--- config.mk ---
export PLATFORM = ihp-sg13g2
export DESIGN_NAME = adder_result_accumulator
export DESIGN_NICKNAME = d
export VERILOG_FILES = /design/src/rtl/adder_result_accumulator.sv
export SDC_FILE = /design/constraint.sdc
export NUM_CORES = 1
export LEC_CHECK = 0
export BUFFER_PORTS_ARGS = -buffer_cell sg13g2_buf_2
export CAP_MARGIN = 20
export CORE_ASPECT_RATIO = 0.7
export CORE_MARGIN = 20
export CORE_UTILIZATION = 40
export CTS_BUF_LIST = sg13g2_buf_4 sg13g2_buf_8
export CTS_CLUSTER_DIAMETER = 200
export CTS_CLUSTER_SIZE = 8
export DETAILED_ROUTE_END_ITERATION = 7
export GPL_TIMING_DRIVEN = 0
export PLACE_DENSITY = 0.73
export SETUP_SLACK_MARGIN = 0.3
export SYNTH_ARGS = -nofsm -noshare
export SYNTH_HDL_FRONTEND = slang
export SYNTH_SLANG_ARGS = --single-unit
--- constraint.sdc ---
create_clock -name clk -period 1.5 [get_ports clk]
set_clock_uncertainty 0.05 [all_clocks]
set_input_delay 0.225 -clock clk [delete_from_list [all_inputs] [get_ports clk]]
set_output_delay 0.225 -clock clk [all_outputs]
set_load 0.05 [all_outputs]
--- src/rtl/adder_result_accumulator.sv ---
// Accumulates {C4,Sum} results from an upstream 4-bit adder over a run of
// n_samples valid cycles, saturating at the top of the accumulator range.
//
// state | meaning
// IDLE  | waiting for start; outputs hold the last run's results
// ACCUM | adding each valid operand until count reaches the target
// DONE  | one-cycle completion pulse, then back to IDLE
module adder_result_accumulator #(
  parameter int ACC_W = 8
) (
  input  logic             clk,
  input  logic             rst,
  input  logic             start,
  input  logic [3:0]       n_samples,
  input  logic             in_valid,
  input  logic [3:0]       Sum,
  input  logic             C4,
  output logic [ACC_W-1:0] acc_out,
  output logic [4:0]       count,
  output logic             busy,
  output logic             done,
  output logic             ovf
);

  typedef enum logic [1:0] {
    IDLE  = 2'd0,
    ACCUM = 2'd1,
    DONE  = 2'd2
  } state_t;

  state_t state, state_nxt;

  logic [4:0]       target;
  logic [ACC_W-1:0] operand;
  logic [ACC_W:0]   sum_ext;
  logic             take_start;
  logic             accept;
  logic             last;

  assign operand    = {{(ACC_W-5){1'b0}}, C4, Sum};
  assign sum_ext    = {1'b0, acc_out} + {1'b0, operand};
  assign take_start = (state == IDLE) && start;
  assign accept     = (state == ACCUM) && in_valid;
  assign last       = accept && ((count + 5'd1) == target);

  always_ff @(posedge clk) begin
    if (rst) state <= IDLE;
    else     state <= state_nxt;
  end

  always_comb begin
    state_nxt = state;
    busy      = 1'b0;
    done      = 1'b0;
    case (state)
      IDLE: begin
        if (start) state_nxt = ACCUM;
      end
      ACCUM: begin
        busy = 1'b1;
        if (last) state_nxt = DONE;
      end
      DONE: begin
        done      = 1'b1;
        state_nxt = IDLE;
      end
      default: state_nxt = IDLE;
    endcase
  end

  // n_samples of 0 encodes a full run of 16
  always_ff @(posedge clk) begin
    if (rst) begin
      acc_out <= '0;
      count   <= 5'd0;
      ovf     <= 1'b0;
      target  <= 5'd16;
    end else if (take_start) begin
      acc_out <= '0;
      count   <= 5'd0;
      ovf     <= 1'b0;
      target  <= (n_samples == 4'd0) ? 5'd16 : {1'b0, n_samples};
    end else if (accept) begin
      count <= count + 5'd1;
      if (sum_ext[ACC_W]) begin
        acc_out <= '1;
        ovf     <= 1'b1;
      end else begin
        acc_out <= sum_ext[ACC_W-1:0];
      end
    end
  end

endmodule

==> results of run 1 <==
-- stage by stage --
stage | instances | cell area, µm²
global placement | 202 | 2811
global route | 233 | 3124
floorplan | 174 | 2556
detailed placement | 205 | 2832
CTS | 224 | 3019
finish | 233 | 3124
-- final cells by class --
| class | count | area, µm² |
|---|---|---|
| multi-input combinational | 120 | 1285 |
| clock buffer | 5 | 72.58 |
| sequential | 21 | 1043 |
| clock inverter | 3 | 16.33 |
| fill | 321 | 2420 |
| tie | 21 | 152.4 |
| timing repair buffer | 51 | 444.5 |
| buffer | 4 | 67.13 |
| inverter | 8 | 43.55 |
-- logic make-up (layout without fill, tap and decap cells) --
family	count (synthesis)	count (layout)
buf+inv	12	71
compound gates	29	29
mux	5	5
flops	21	21
other cells	1	21
simple gates	73	73
xor+xnor	13	13
-- sequential cells by signal, indices dropped and copies added, names as in the netlist --
register,count
acc_out,8
count,5
ovf,1
state,2
target,5
-- placed cells by master (no fill, tap or decap), types with 5 or more instances in the layout --
cell	netlist	layout
nand2_1	13	13
inv_1	8	11
nor2_1	10	9
a21oi_2	0	6
and2_1	8	8
xor2_1	8	8
a21oi_1	17	11
mux2_1	5	5
tiehi	1	21
buf_2	0	33
dfrbpq_1	21	13
buf_1	0	16
xnor2_1	5	5
nand3_1	8	8
buf_4	4	10
o21ai_1	8	8
nand4_1	6	6
nor2b_1	9	8
dfrbpq_2	0	8
-- worst register-to-register path, delay by kind of cell (launching register included) --
kind / cells / stage delay [ps]
simple gates: 3 / 380
compound gates: 3 / 320
buf+inv: 1 / 130
flops: 1 / 210
-- cell usage after synthesis, drive strengths merged --
library cell / number
buf: 4
nand2b: 2
tiehi: 1
a21oi: 17
dfrbpq: 21
o21ai: 8
xor2: 8
nand3b: 1
a221oi: 2
nand2: 13
nor2b: 9
nor2: 10
or2: 4
or4: 1
and2: 8
and4: 2
nor3: 3
or3: 1
mux2: 5
a21o: 1
nand4: 6
a22oi: 1
nand3: 8
xnor2: 5
and3: 2
nor4: 3
inv: 8
-- routing by layer --
layer | up-vias | part of all wire [%] | GRT usage [%]
Metal1 | 686 | - | -
Metal2 | 526 | 55 | 13.43
Metal3 | 33 | 41 | 7.240
Metal4 | 0 | 4.4 | 0
Metal5 | - | 0 | 0
-- path summary, 6_finish.rpt --
kind	cells past startpoint	slack (ps)	startpoint	endpoint
hold / removal	2	120	rst	target[0]
setup reg to reg	7	280	acc_out[1]	acc_out[0]
setup / recovery	7	280	acc_out[1]	acc_out[0]
hold reg to reg	2	250	ovf	ovf
-- power by group through the flow --
stage / registers, mW / logic, mW / clock network, mW
final: 0.785 / 0.137 / 0.258
after global routing: 0.785 / 0.150 / 0.296
after CTS: 0.784 / 0.128 / 0.266
after detailed placement: 0.794 / 0.121 / 0
after global placement: 0.793 / 0.119 / 0
after floorplan: 0.798 / 0.0770 / 0
-- what timing repair did --
item | 4_1_cts | 5_1_grt
setup buffers | 11 | 9
cloned | 0 | 0
pin swaps | 8 | 10
gates resized for setup | 3 | 10
setup endpoints to repair | 13 | 15
==> metrics.md, run 1 <==
| Metric | Value |
|---|---|
| First-pass GRT wire length | approximately 7600 µm |
| Initial Utilization | between 40 and 50% |
| Wl on Metal2 | 2684 µm |
| Mapped Area | between 2000 and 2500 µm² |
| Metal3 routed WL | just over 2000 µm |
| Post-synthesis simple-gate area fraction | approximately 29% |
| Core ar. | approximately 5500 µm² |
| IO Count | 29 |
| Most common cell on crit path | nand4_1 |
| Critical path endpoint category | flip-flop |
| Vias in the first global route | 1,223 |
| Peak VDD IR | roughly 0.004 V |
| CTS Root Cell | buf_4 |
| Vias after detailed routing | roughly 1,200 |
| Initial DRC Count | 81 |
| Post-synthesis cell count | roughly 150 |
| Mux share of post-synthesis cell area | 3.808% |
| RSZ-0062 raised after global routing | true |
| Setup WS post-layout | roughly 280 ps |
| CTS tree | done |
| Layout area overhead | 31.15% |
| Status | finished clean |
| TNS Setup | 0 ps |
| Clock share of power | a little over a fifth |
| Logic pwr share | a little under an eighth |
| PwrDens | between 300 and 400 nW/µm² |
| Sequential fraction of the synthesis area | between 40% and 50% |
| Compound-cell area share of the yosys netlist | a little under an eighth |
| XOR/XNOR share of the synthesized area | 7.921% |
| Crit path buffers/inverters | 1 |
| ANT cells | 0 |
| FP Rows | 16 |
| CTS Hold Bufs | 0 |
| Synth cell types | 29 |
| CTS Buf Count | 5 |
| Worst Tran Pin Value | 245.9 ps |
| Slowest-stage cell, CP | nand4_1 |
| WS Path Type | flip-flop to flip-flop |
| Pre-CTS setup slack | between 80 and 90 ps |
| Delay-heaviest family, CP | simple AND/OR/NAND/NOR gates |
| Psw | ~0.22 mW |
| Number of synthesized register bits | 21 |
| Nets | about 250 |
| Overall power | ~1.2 mW |
| Number of max-cap violations | 0 |
| Die height | 104.6 µm |
| CP Data Arrival Time | between 1000 and 1500 ps |
| H-tree levels | 2 |
| Max-slew headroom | between 90% and 100% |
| Pin count of the biggest net entering global routing | 9 |
| Net Sw Frac | between 10% and 20% |
| Ratio of cells with drive above 1 in the final layout | between 20 and 30% |
| Final GP Congestion | 0.4889 |
| Initial antenna violation count | 0 |
| Top cell type's share of synthesized area | a little over two fifths |
| Final Hold Viols | 0 |
| Worst-skew pair later-pin latency | 190 ps |
| Post-layout util | between 50% and 60% |
| Final wirelength | 4924 µm |
| CTS sink cnt | 21 |
| Max Buffers Root-to-Sink | 2 |
| Synth area leader | dfrbpq_1 |
| Final Max Slew Viols | 0 |
| Die area | between 10,000 and 15,000 µm² |
| Max Clk Rate | around 0.8 GHz |
| Worst path max stage delay | 230 ps |
| Leak | ~170 nW |
| # Taps | 0 |
| Post-DRT Antenna Nets | 0 |
| Crit-path cells | a22oi_1 > o21ai_1 > nand4_1 > nand4_1 > nand3_1 > buf_4 > a21oi_1 |
| Int Power | just under 1 mW |
| Grt ovf | 0 |
| Reg power frac | between 60% and 70% |
| GRT Overall Usage | under 10% |
| DIE WIDTH | 132.2 µm |
| Worst-path clk slew | ~40 ps |
| 1st-pass router iterations | 4 |
| Startpoint types | flip-flop |
| Buffers on Ports | 28 |
| Largest family of logic cells by synthesized area | simple AND/OR/NAND/NOR gates |
| Syn. warnings | 1 |
| HPWL after DPL | 3511 µm |
| Hold_ws | ~120 ps |
| Metal4 routed WL | around 220 µm |
| Top post-synthesis cells by area | dfrbpq_1 (43%), a21oi_1 (6.5%), xor2_1 (4.9%) |
| Setup violations, final | 0 |
| Critical path data required time | approximately 1500 ps |
| Worst min-delay path class | primary input to flip-flop |
| DRC | 0 |
| Vias/cell | about 5.3 |
| Fin crit share | 81.50% |
| Crit-path max FO | 6 |
| WL/cell | 21.13 µm |
| Max-fanout violation count | 0 |
| Final Critical Period | 1222 ps |
| Synth Area per Inst | 15.47 µm² |
No activity file was read; power rests on OpenSTA's default activity.
==> inputs of run 2 (changes only) <==
PLACE_DENSITY = 0.76   (was 0.73)
clock period = 1.1 ns   (was 1.5 ns; I/O delays follow)
==> run 2 against run 1 <==
Net effect: the run now ends with setup timing unresolved; final cell count up 5.2%; critical endpoint unchanged; via count up 6.2%; first-iteration DRC count up 4.9%.
==> metrics.md, run 2 (synthesized netlist as in run 1, its figures left out) <==
| Metric | Value |
|---|---|
| CTS tree | done |
| Initial Utilization | around 43% |
| CP Data Arrival Time | ~1300 ps |
| Worst path max stage delay | about 250 ps |
| Buffers on Ports | 28 |
| Core ar. | approximately 5500 µm² |
| Vias after detailed routing | approximately 1,300 |
| Failing checks | setup timing |
| H-tree levels | 2 |
| DIE WIDTH | 132.2 µm |
| Worst-path clk slew | about 40 ps |
| DRC | 0 |
| Pin count of the biggest net entering global routing | 9 |
| Slowest-stage cell, CP | nand4_1 |
| Grt ovf | 0 |
| # Taps | 0 |
| Crit-path max FO | 5 |
| CTS Buf Count | 5 |
| Die height | between 100 and 150 µm |
| TNS Setup | -1164 ps |
| Hold_sp | rst |
| Final wirelength | 5151 µm |
| 1st-pass router iterations | 4 |
| Worst Setup SP | acc_out[0] |
| Max-slew headroom | between 80% and 90% |
| Most common cell after layout, fill and taps aside | buf_2 |
| Top Registers | acc_out: 8 flops, count: 5 flops, target: 5 flops |
| Max Buffers Root-to-Sink | 2 |
| Layout area overhead | 50.80% |
| Critical path data required time | between 1000 and 1500 ps |
| Number of max-cap violations | 0 |
| RSZ-0062 raised after global routing | true |
| Max-fanout violation count | 0 |
| Layout fillers | ~280 |
| Setup WS post-layout | -143.4 ps |
| Hold_ws | 55.45 ps |
| Reg2reg start | acc_out[0] |
| Worst Tran Pin Value | approximately 260 ps |
| Most flop-heavy register | acc_out |
| Nets | between 200 and 300 |
| Post-layout util | 64.79% |
| Peak VDD IR | approximately 0.013 V |
| CTS Hold Bufs | 0 |
| Reg area | between 1000 and 1500 µm² |
| Final Max Slew Viols | 0 |
| Max Clk Rate | between 0.8 and 0.9 GHz |
| Fin crit share | 113.0% |
| CTS Root Cell | buf_4 |
| IO Count | 29 |
| Die area | 13,830 µm² |
| Final GP Congestion | about 0.47 |
| Initial antenna violation count | 0 |
| Vias/cell | between 5 and 6 |
| Leak | around 150 nW |
| Commonest cells after routing, fill and taps aside | buf_2 (22), tiehi (21), buf_1 (21) |
| FP Rows | 16 |
| Worst-skew pair later-pin latency | ~190 ps |
| Most common cell on crit path | nand4_1 |
| Setup violations, final | 9 |
| Vias in the first global route | around 1,300 |
| Final Critical Period | around 1200 ps |
| Final Hold Viols | 0 |
| CTS sink cnt | 21 |
| WL/cell | 21.02 µm |
| Ratio of cells with drive above 1 in the final layout | 34.69% |
| ANT cells | 0 |
| First-pass GRT wire length | 8078 µm |
| Dpl cells | a little over 200 |
| Fin cells | roughly 250 |
| Worst min-delay path class | primary input to flip-flop |
| WS Path Type | flip-flop to flip-flop |
| Critical path endpoint category | flip-flop |
| PwrDens | between 400 and 500 nW/µm² |
| HPWL after DPL | between 3000 and 4000 µm |
| Initial DRC Count | 85 |
| Post-DRT Antenna Nets | 0 |
| Max reg flops | 8 |
| Startpoint types | flip-flop |
| GRT Overall Usage | under 10% |
| Area of the multi-input gates | 1312 µm² |
| Status | complete, but fails checks |
| Crit-path cells | a22oi_1 > o21ai_1 > nand4_1 > nand4_1 > nand3_1 > buf_4 > a21oi_1 |
-- run 2: cell types whose count changed in the layout (fill, tap and decap cells not counted), moves of 5 or more --
cell / previous run / this run
buf_8: 1 / 16
dfrbpq_1: 13 / 7
buf_2: 33 / 22
buf_1: 16 / 21
dfrbpq_2: 8 / 14
-- run 2: per-stage QoR --
step / area (µm²) / worst slack, ps / power (mW)
3_5_place_dp: 2869 / -266.4 / 1.254
3_3_place_gp: 2847 / -210.8 / 1.251
4_1_cts: 3424 / -93.89 / 1.662
2_1_floorplan: 2593 / -107.0 / 1.202
6_report: 3593 / -143.4 / 1.681
5_1_grt: 3593 / -216.7 / 1.746
-- run 2: path summary, 6_finish.rpt --
path                     end  cells past startpoint  slack [ps]
setup / recovery  acc_out[0]                      7        -140
hold / removal     target[0]                      2          60
setup reg to reg  acc_out[0]                      7        -140
hold reg to reg          ovf                      2         260
-- run 2: report_power, final --
part | switching (mW) | total, mW | internal [mW]
sequential | 0.0131 | 1.07 | 1.06
clock | 0.181 | 0.357 | 0.176
combinational | 0.120 | 0.252 | 0.133
total | 0.314 | 1.68 | 1.37
-- run 2: area by class of cell --
| cell class | count | share of cell area [%] |
|---|---|---|
| multi-input cells | 120 | 36.52 |
| flip-flops and latches | 21 | 29.34 |
| repair buffers | 63 | 23.38 |
| tie cells | 21 | 4.242 |
| clock inverters | 3 | 0.4545 |
| plain buffers | 4 | 2.727 |
| clock buffers | 5 | 2.020 |
| inverters | 8 | 1.313 |
-- run 2: layer usage --
metal   global-route usage (%)  up-vias  wire length [µm]
Metal1                       -      707                 -
Metal2                   13.81      584              2875
Metal3                   7.649       31              2087
Metal4                       0        0               189
Metal5                       0        -                 0
-- run 2: worst max-delay path, delay by kind of cell (launching register included) --
family | cells | cell delay (ps)
compound gates | 3 | 330
buf+inv | 1 | 130
flops | 1 | 210
simple gates | 3 | 410
-- run 2: repair_timing --
item / 4_1_cts / 5_1_grt
gates cloned: 0 / 0
setup buffers: 28 / 4
gates resized for setup: 48 / 18
endpoints found under the setup margin: 29 / 32
pin swaps: 17 / 9
==> inputs of run 3 (changes only) <==
ABC_AREA = 1   (was not set)
CORE_ASPECT_RATIO = not set   (was 0.7)
CORE_MARGIN = 18   (was 20)
PLACE_DENSITY = 0.77   (was 0.76)
==> run 3 against run 2 <==
Net effect: the flow still finishes with violations (setup timing); sequential power barely moved; global-route usage rose by 0.65 points; setup slack improved by 4.8 ps; register-to-register slack barely moved; clock power barely moved; utilization rose by 3.8 points; sequential share of layout area rose by 2.1 points; largest power group unchanged; non-clock buffer count fell by 2; flip-flop and latch count did not move; final cell count fell by 6.5%.
==> metrics.md, run 3 <==
| Metric | Value |
|---|---|
| Status | complete, but fails checks |
| Failing checks | setup timing |
| Max-fanout violation count | 0 |
| Number of max-cap violations | 0 |
| Mapped Area | approximately 2100 µm² |
| RSZ-0062 raised after global routing | true |
| Post-DRT Antenna Nets | 0 |
| WS Path Type | flip-flop to flip-flop |
| Post-layout util | 68.61% |
| Number of synthesized register bits | 21 |
| HPWL after DPL | between 3000 and 4000 µm |
| Setup violations, final | 11 |
| Final Critical Period | about 1200 ps |
| Die height | 108.2 µm |
| Max Buffers Root-to-Sink | 2 |
| Final wirelength | between 4000 and 5000 µm |
| TNS Setup | -977.7 ps |
| Hold_ws | 96.99 ps |
| Vias/cell | approximately 5.3 |
| Initial antenna violation count | 0 |
| WL/cell | around 22 µm |
| Initial Utilization | 42.88% |
| Worst-path clk slew | around 50 ps |
| Reg2reg start | acc_out[1] |
| Fin crit share | 112.6% |
| Overall power | around 1.8 mW |
| Top Registers | acc_out: 8 flops, count: 5 flops, target: 5 flops |
| Highest routed metal layer | Metal4 |
| Most common cell after layout, fill and taps aside | buf_2 |
| Leak | about 120 nW |
| Worst min-delay path class | primary input to flip-flop |
| CTS Root Cell | buf_4 |
| Top_reg_cell synth | dfrbpq_1 |
| 1st-pass router iterations | 4 |
| Worst reg2reg setup slack | -140 ps |
| Post-Layout Inst Area | about 3300 µm² |
| Top post-synthesis cells by area | dfrbpq_1 (49%), a21oi_1 (7.4%), nand2_1 (6.3%) |
| Cell with the most instances after synthesis | dfrbpq_1 |
| Setup WS post-layout | -138.6 ps |
| Most flop-heavy register | acc_out |
| Pre-CTS setup slack | -261.5 ps |
| Final GP Congestion | 0.5029 |
| DIE WIDTH | approximately 110 µm |
| Buffers on Ports | 28 |
| Worst setup path endpoint | acc_out[0] |
| Metal3 routed WL | between 1500 and 2000 µm |
| Top cell type's share of synthesized area | between 40% and 50% |
| Core ar. | a little under 5000 µm² |
| Syn. warnings | 1 |
| Synth Area per Inst | between 15 and 20 µm² |
| Fin cells | 229 |
| Max-slew headroom | ~94% |
| Synth area leader | dfrbpq_1 |
| GRT Overall Usage | ~5.8% |
| Critical path data required time | 1110 ps |
| FP Rows | 18 |
| CP Data Arrival Time | roughly 1300 ps |
| Dpl cells | 189 |
| Vias after detailed routing | between 1,000 and 1,500 |
| Synth cell types | 24 |
| RR Endpoint | acc_out[0] |
| Ratio of cells with drive above 1 in the final layout | between 40% and 50% |
| Pin count of the biggest net entering global routing | 9 |
| Commonest cells in the synthesized netlist | dfrbpq_1 (21), nand2_1 (18), a21oi_1 (17), inv_1 (15), o21ai_1 (14) |
| Grt ovf | 0 |
| Max reg flops | 8 |
| PwrDens | about 540 nW/µm² |
| Metal4 routed WL | roughly 280 µm |
| First-pass GRT wire length | 7632 µm |
| Worst Tran Pin Value | ~160 ps |
| Peak VDD IR | ~0.0082 V |
| DRC | 0 |
| Die area | ~12,000 µm² |
| IO Count | 29 |
| Crit-path max FO | 4 |
| Final Max Slew Viols | 0 |
| Vias in the first global route | around 1,200 |
| Max Clk Rate | 0.8074 GHz |
| Initial DRC Count | 79 |
| Final Hold Viols | 0 |
| Post-synthesis cell count | roughly 140 |
| Layout fillers | approximately 250 |
| Nets | between 200 and 250 |
| ANT cells | 0 |
| CTS Buf Count | 5 |
| Placed inst area | around 2600 µm² |
| Critical path endpoint category | flip-flop |
| Wl on Metal2 | 2870 µm |
| CTS tree | done |
| Commonest cells after routing, fill and taps aside | buf_2 (24), tiehi (21), buf_1 (21) |
| # Taps | 0 |
| CTS sink cnt | 21 |
| Worst-case reg-to-reg path depth | 11 |
| Worst Setup SP | acc_out[1] |
| H-tree levels | 2 |
| Sequential fraction of the synthesis area | 49.30% |
| Layout area overhead | 60.00% |
| Worst-skew pair later-pin latency | ~190 ps |
| Startpoint types | flip-flop |
## run 3: metal layers
| metal | GRT usage (%) | vias up |
|---|---|---|
| Metal5 | 0 | - |
| Metal3 | 7.844 | 41 |
| Metal2 | 16.14 | 538 |
| Metal4 | 0.4026 | 0 |
| Metal1 | - | 638 |
## run 3: kinds of logic (layout without fill, tap and decap cells)
logic type / after synthesis / after routing / share of synthesized area, %
buffers and inverters: 18 / 89 / 5.391
other: 1 / 21 / 0.3478
and+or+nand+nor: 55 / 55 / 23.22
AOI/OAI and AO/OA: 32 / 32 / 14.09
DFF: 21 / 21 / 49.30
xor gates and xnor gates: 11 / 11 / 7.652
## run 3: power by group
group | switching (mW) | internal (mW) | total [mW]
sequential | 0.0227 | 1.08 | 1.10
combinational | 0.175 | 0.177 | 0.352
clock | 0.180 | 0.176 | 0.356
total | 0.378 | 1.43 | 1.81
## run 3: worst min-delay path by stage
stage,start,end,slack (ps),cells past startpoint
6_report,rst,target[1],100,2
5_1_grt,rst,state[1],100,2
4_1_cts,rst,target[1],90,2
3_5_place_dp,ovf,ovf,240,2
3_3_place_gp,state[1],state[1],230,1
2_1_floorplan,rst,target[1],170,1
## run 3: worst max-delay path: stages, from the launching register on
cell and delay [ps]:
dfrbpq_2 210, nor2_2 50, o21ai_1 140, nand2_2 80, nand2_2 50, nand2_2 60, nand2_2 40, nand2_2 60
nand2_2 60, buf_1 80, nand4_1 120, a21oi_1 100
## run 3: what timing repair did
item | in CTS | in global routing
endpoints found under the setup margin | 28 | 32
setup buffers | 22 | 10
gates resized for setup | 38 | 25
pin swaps | 10 | 12
endpoints found under the hold margin | 0 | 0
gates cloned | 0 | 0
hold buffers | 0 | 0
## run 3: final cells by class
class | count | area [µm²] | area share (%)
Multi-Input combinational cell | 98 | 1025 | 30.71
Sequential cell | 21 | 1049 | 31.41
Tie cell | 21 | 152.4 | 4.565
Clock buffer | 5 | 72.58 | 2.174
Clock inverter | 3 | 16.33 | 0.4891
Inverter | 16 | 105.2 | 3.152
Buffer | 2 | 68.95 | 2.065
Timing Repair Buffer | 63 | 849.1 | 25.43
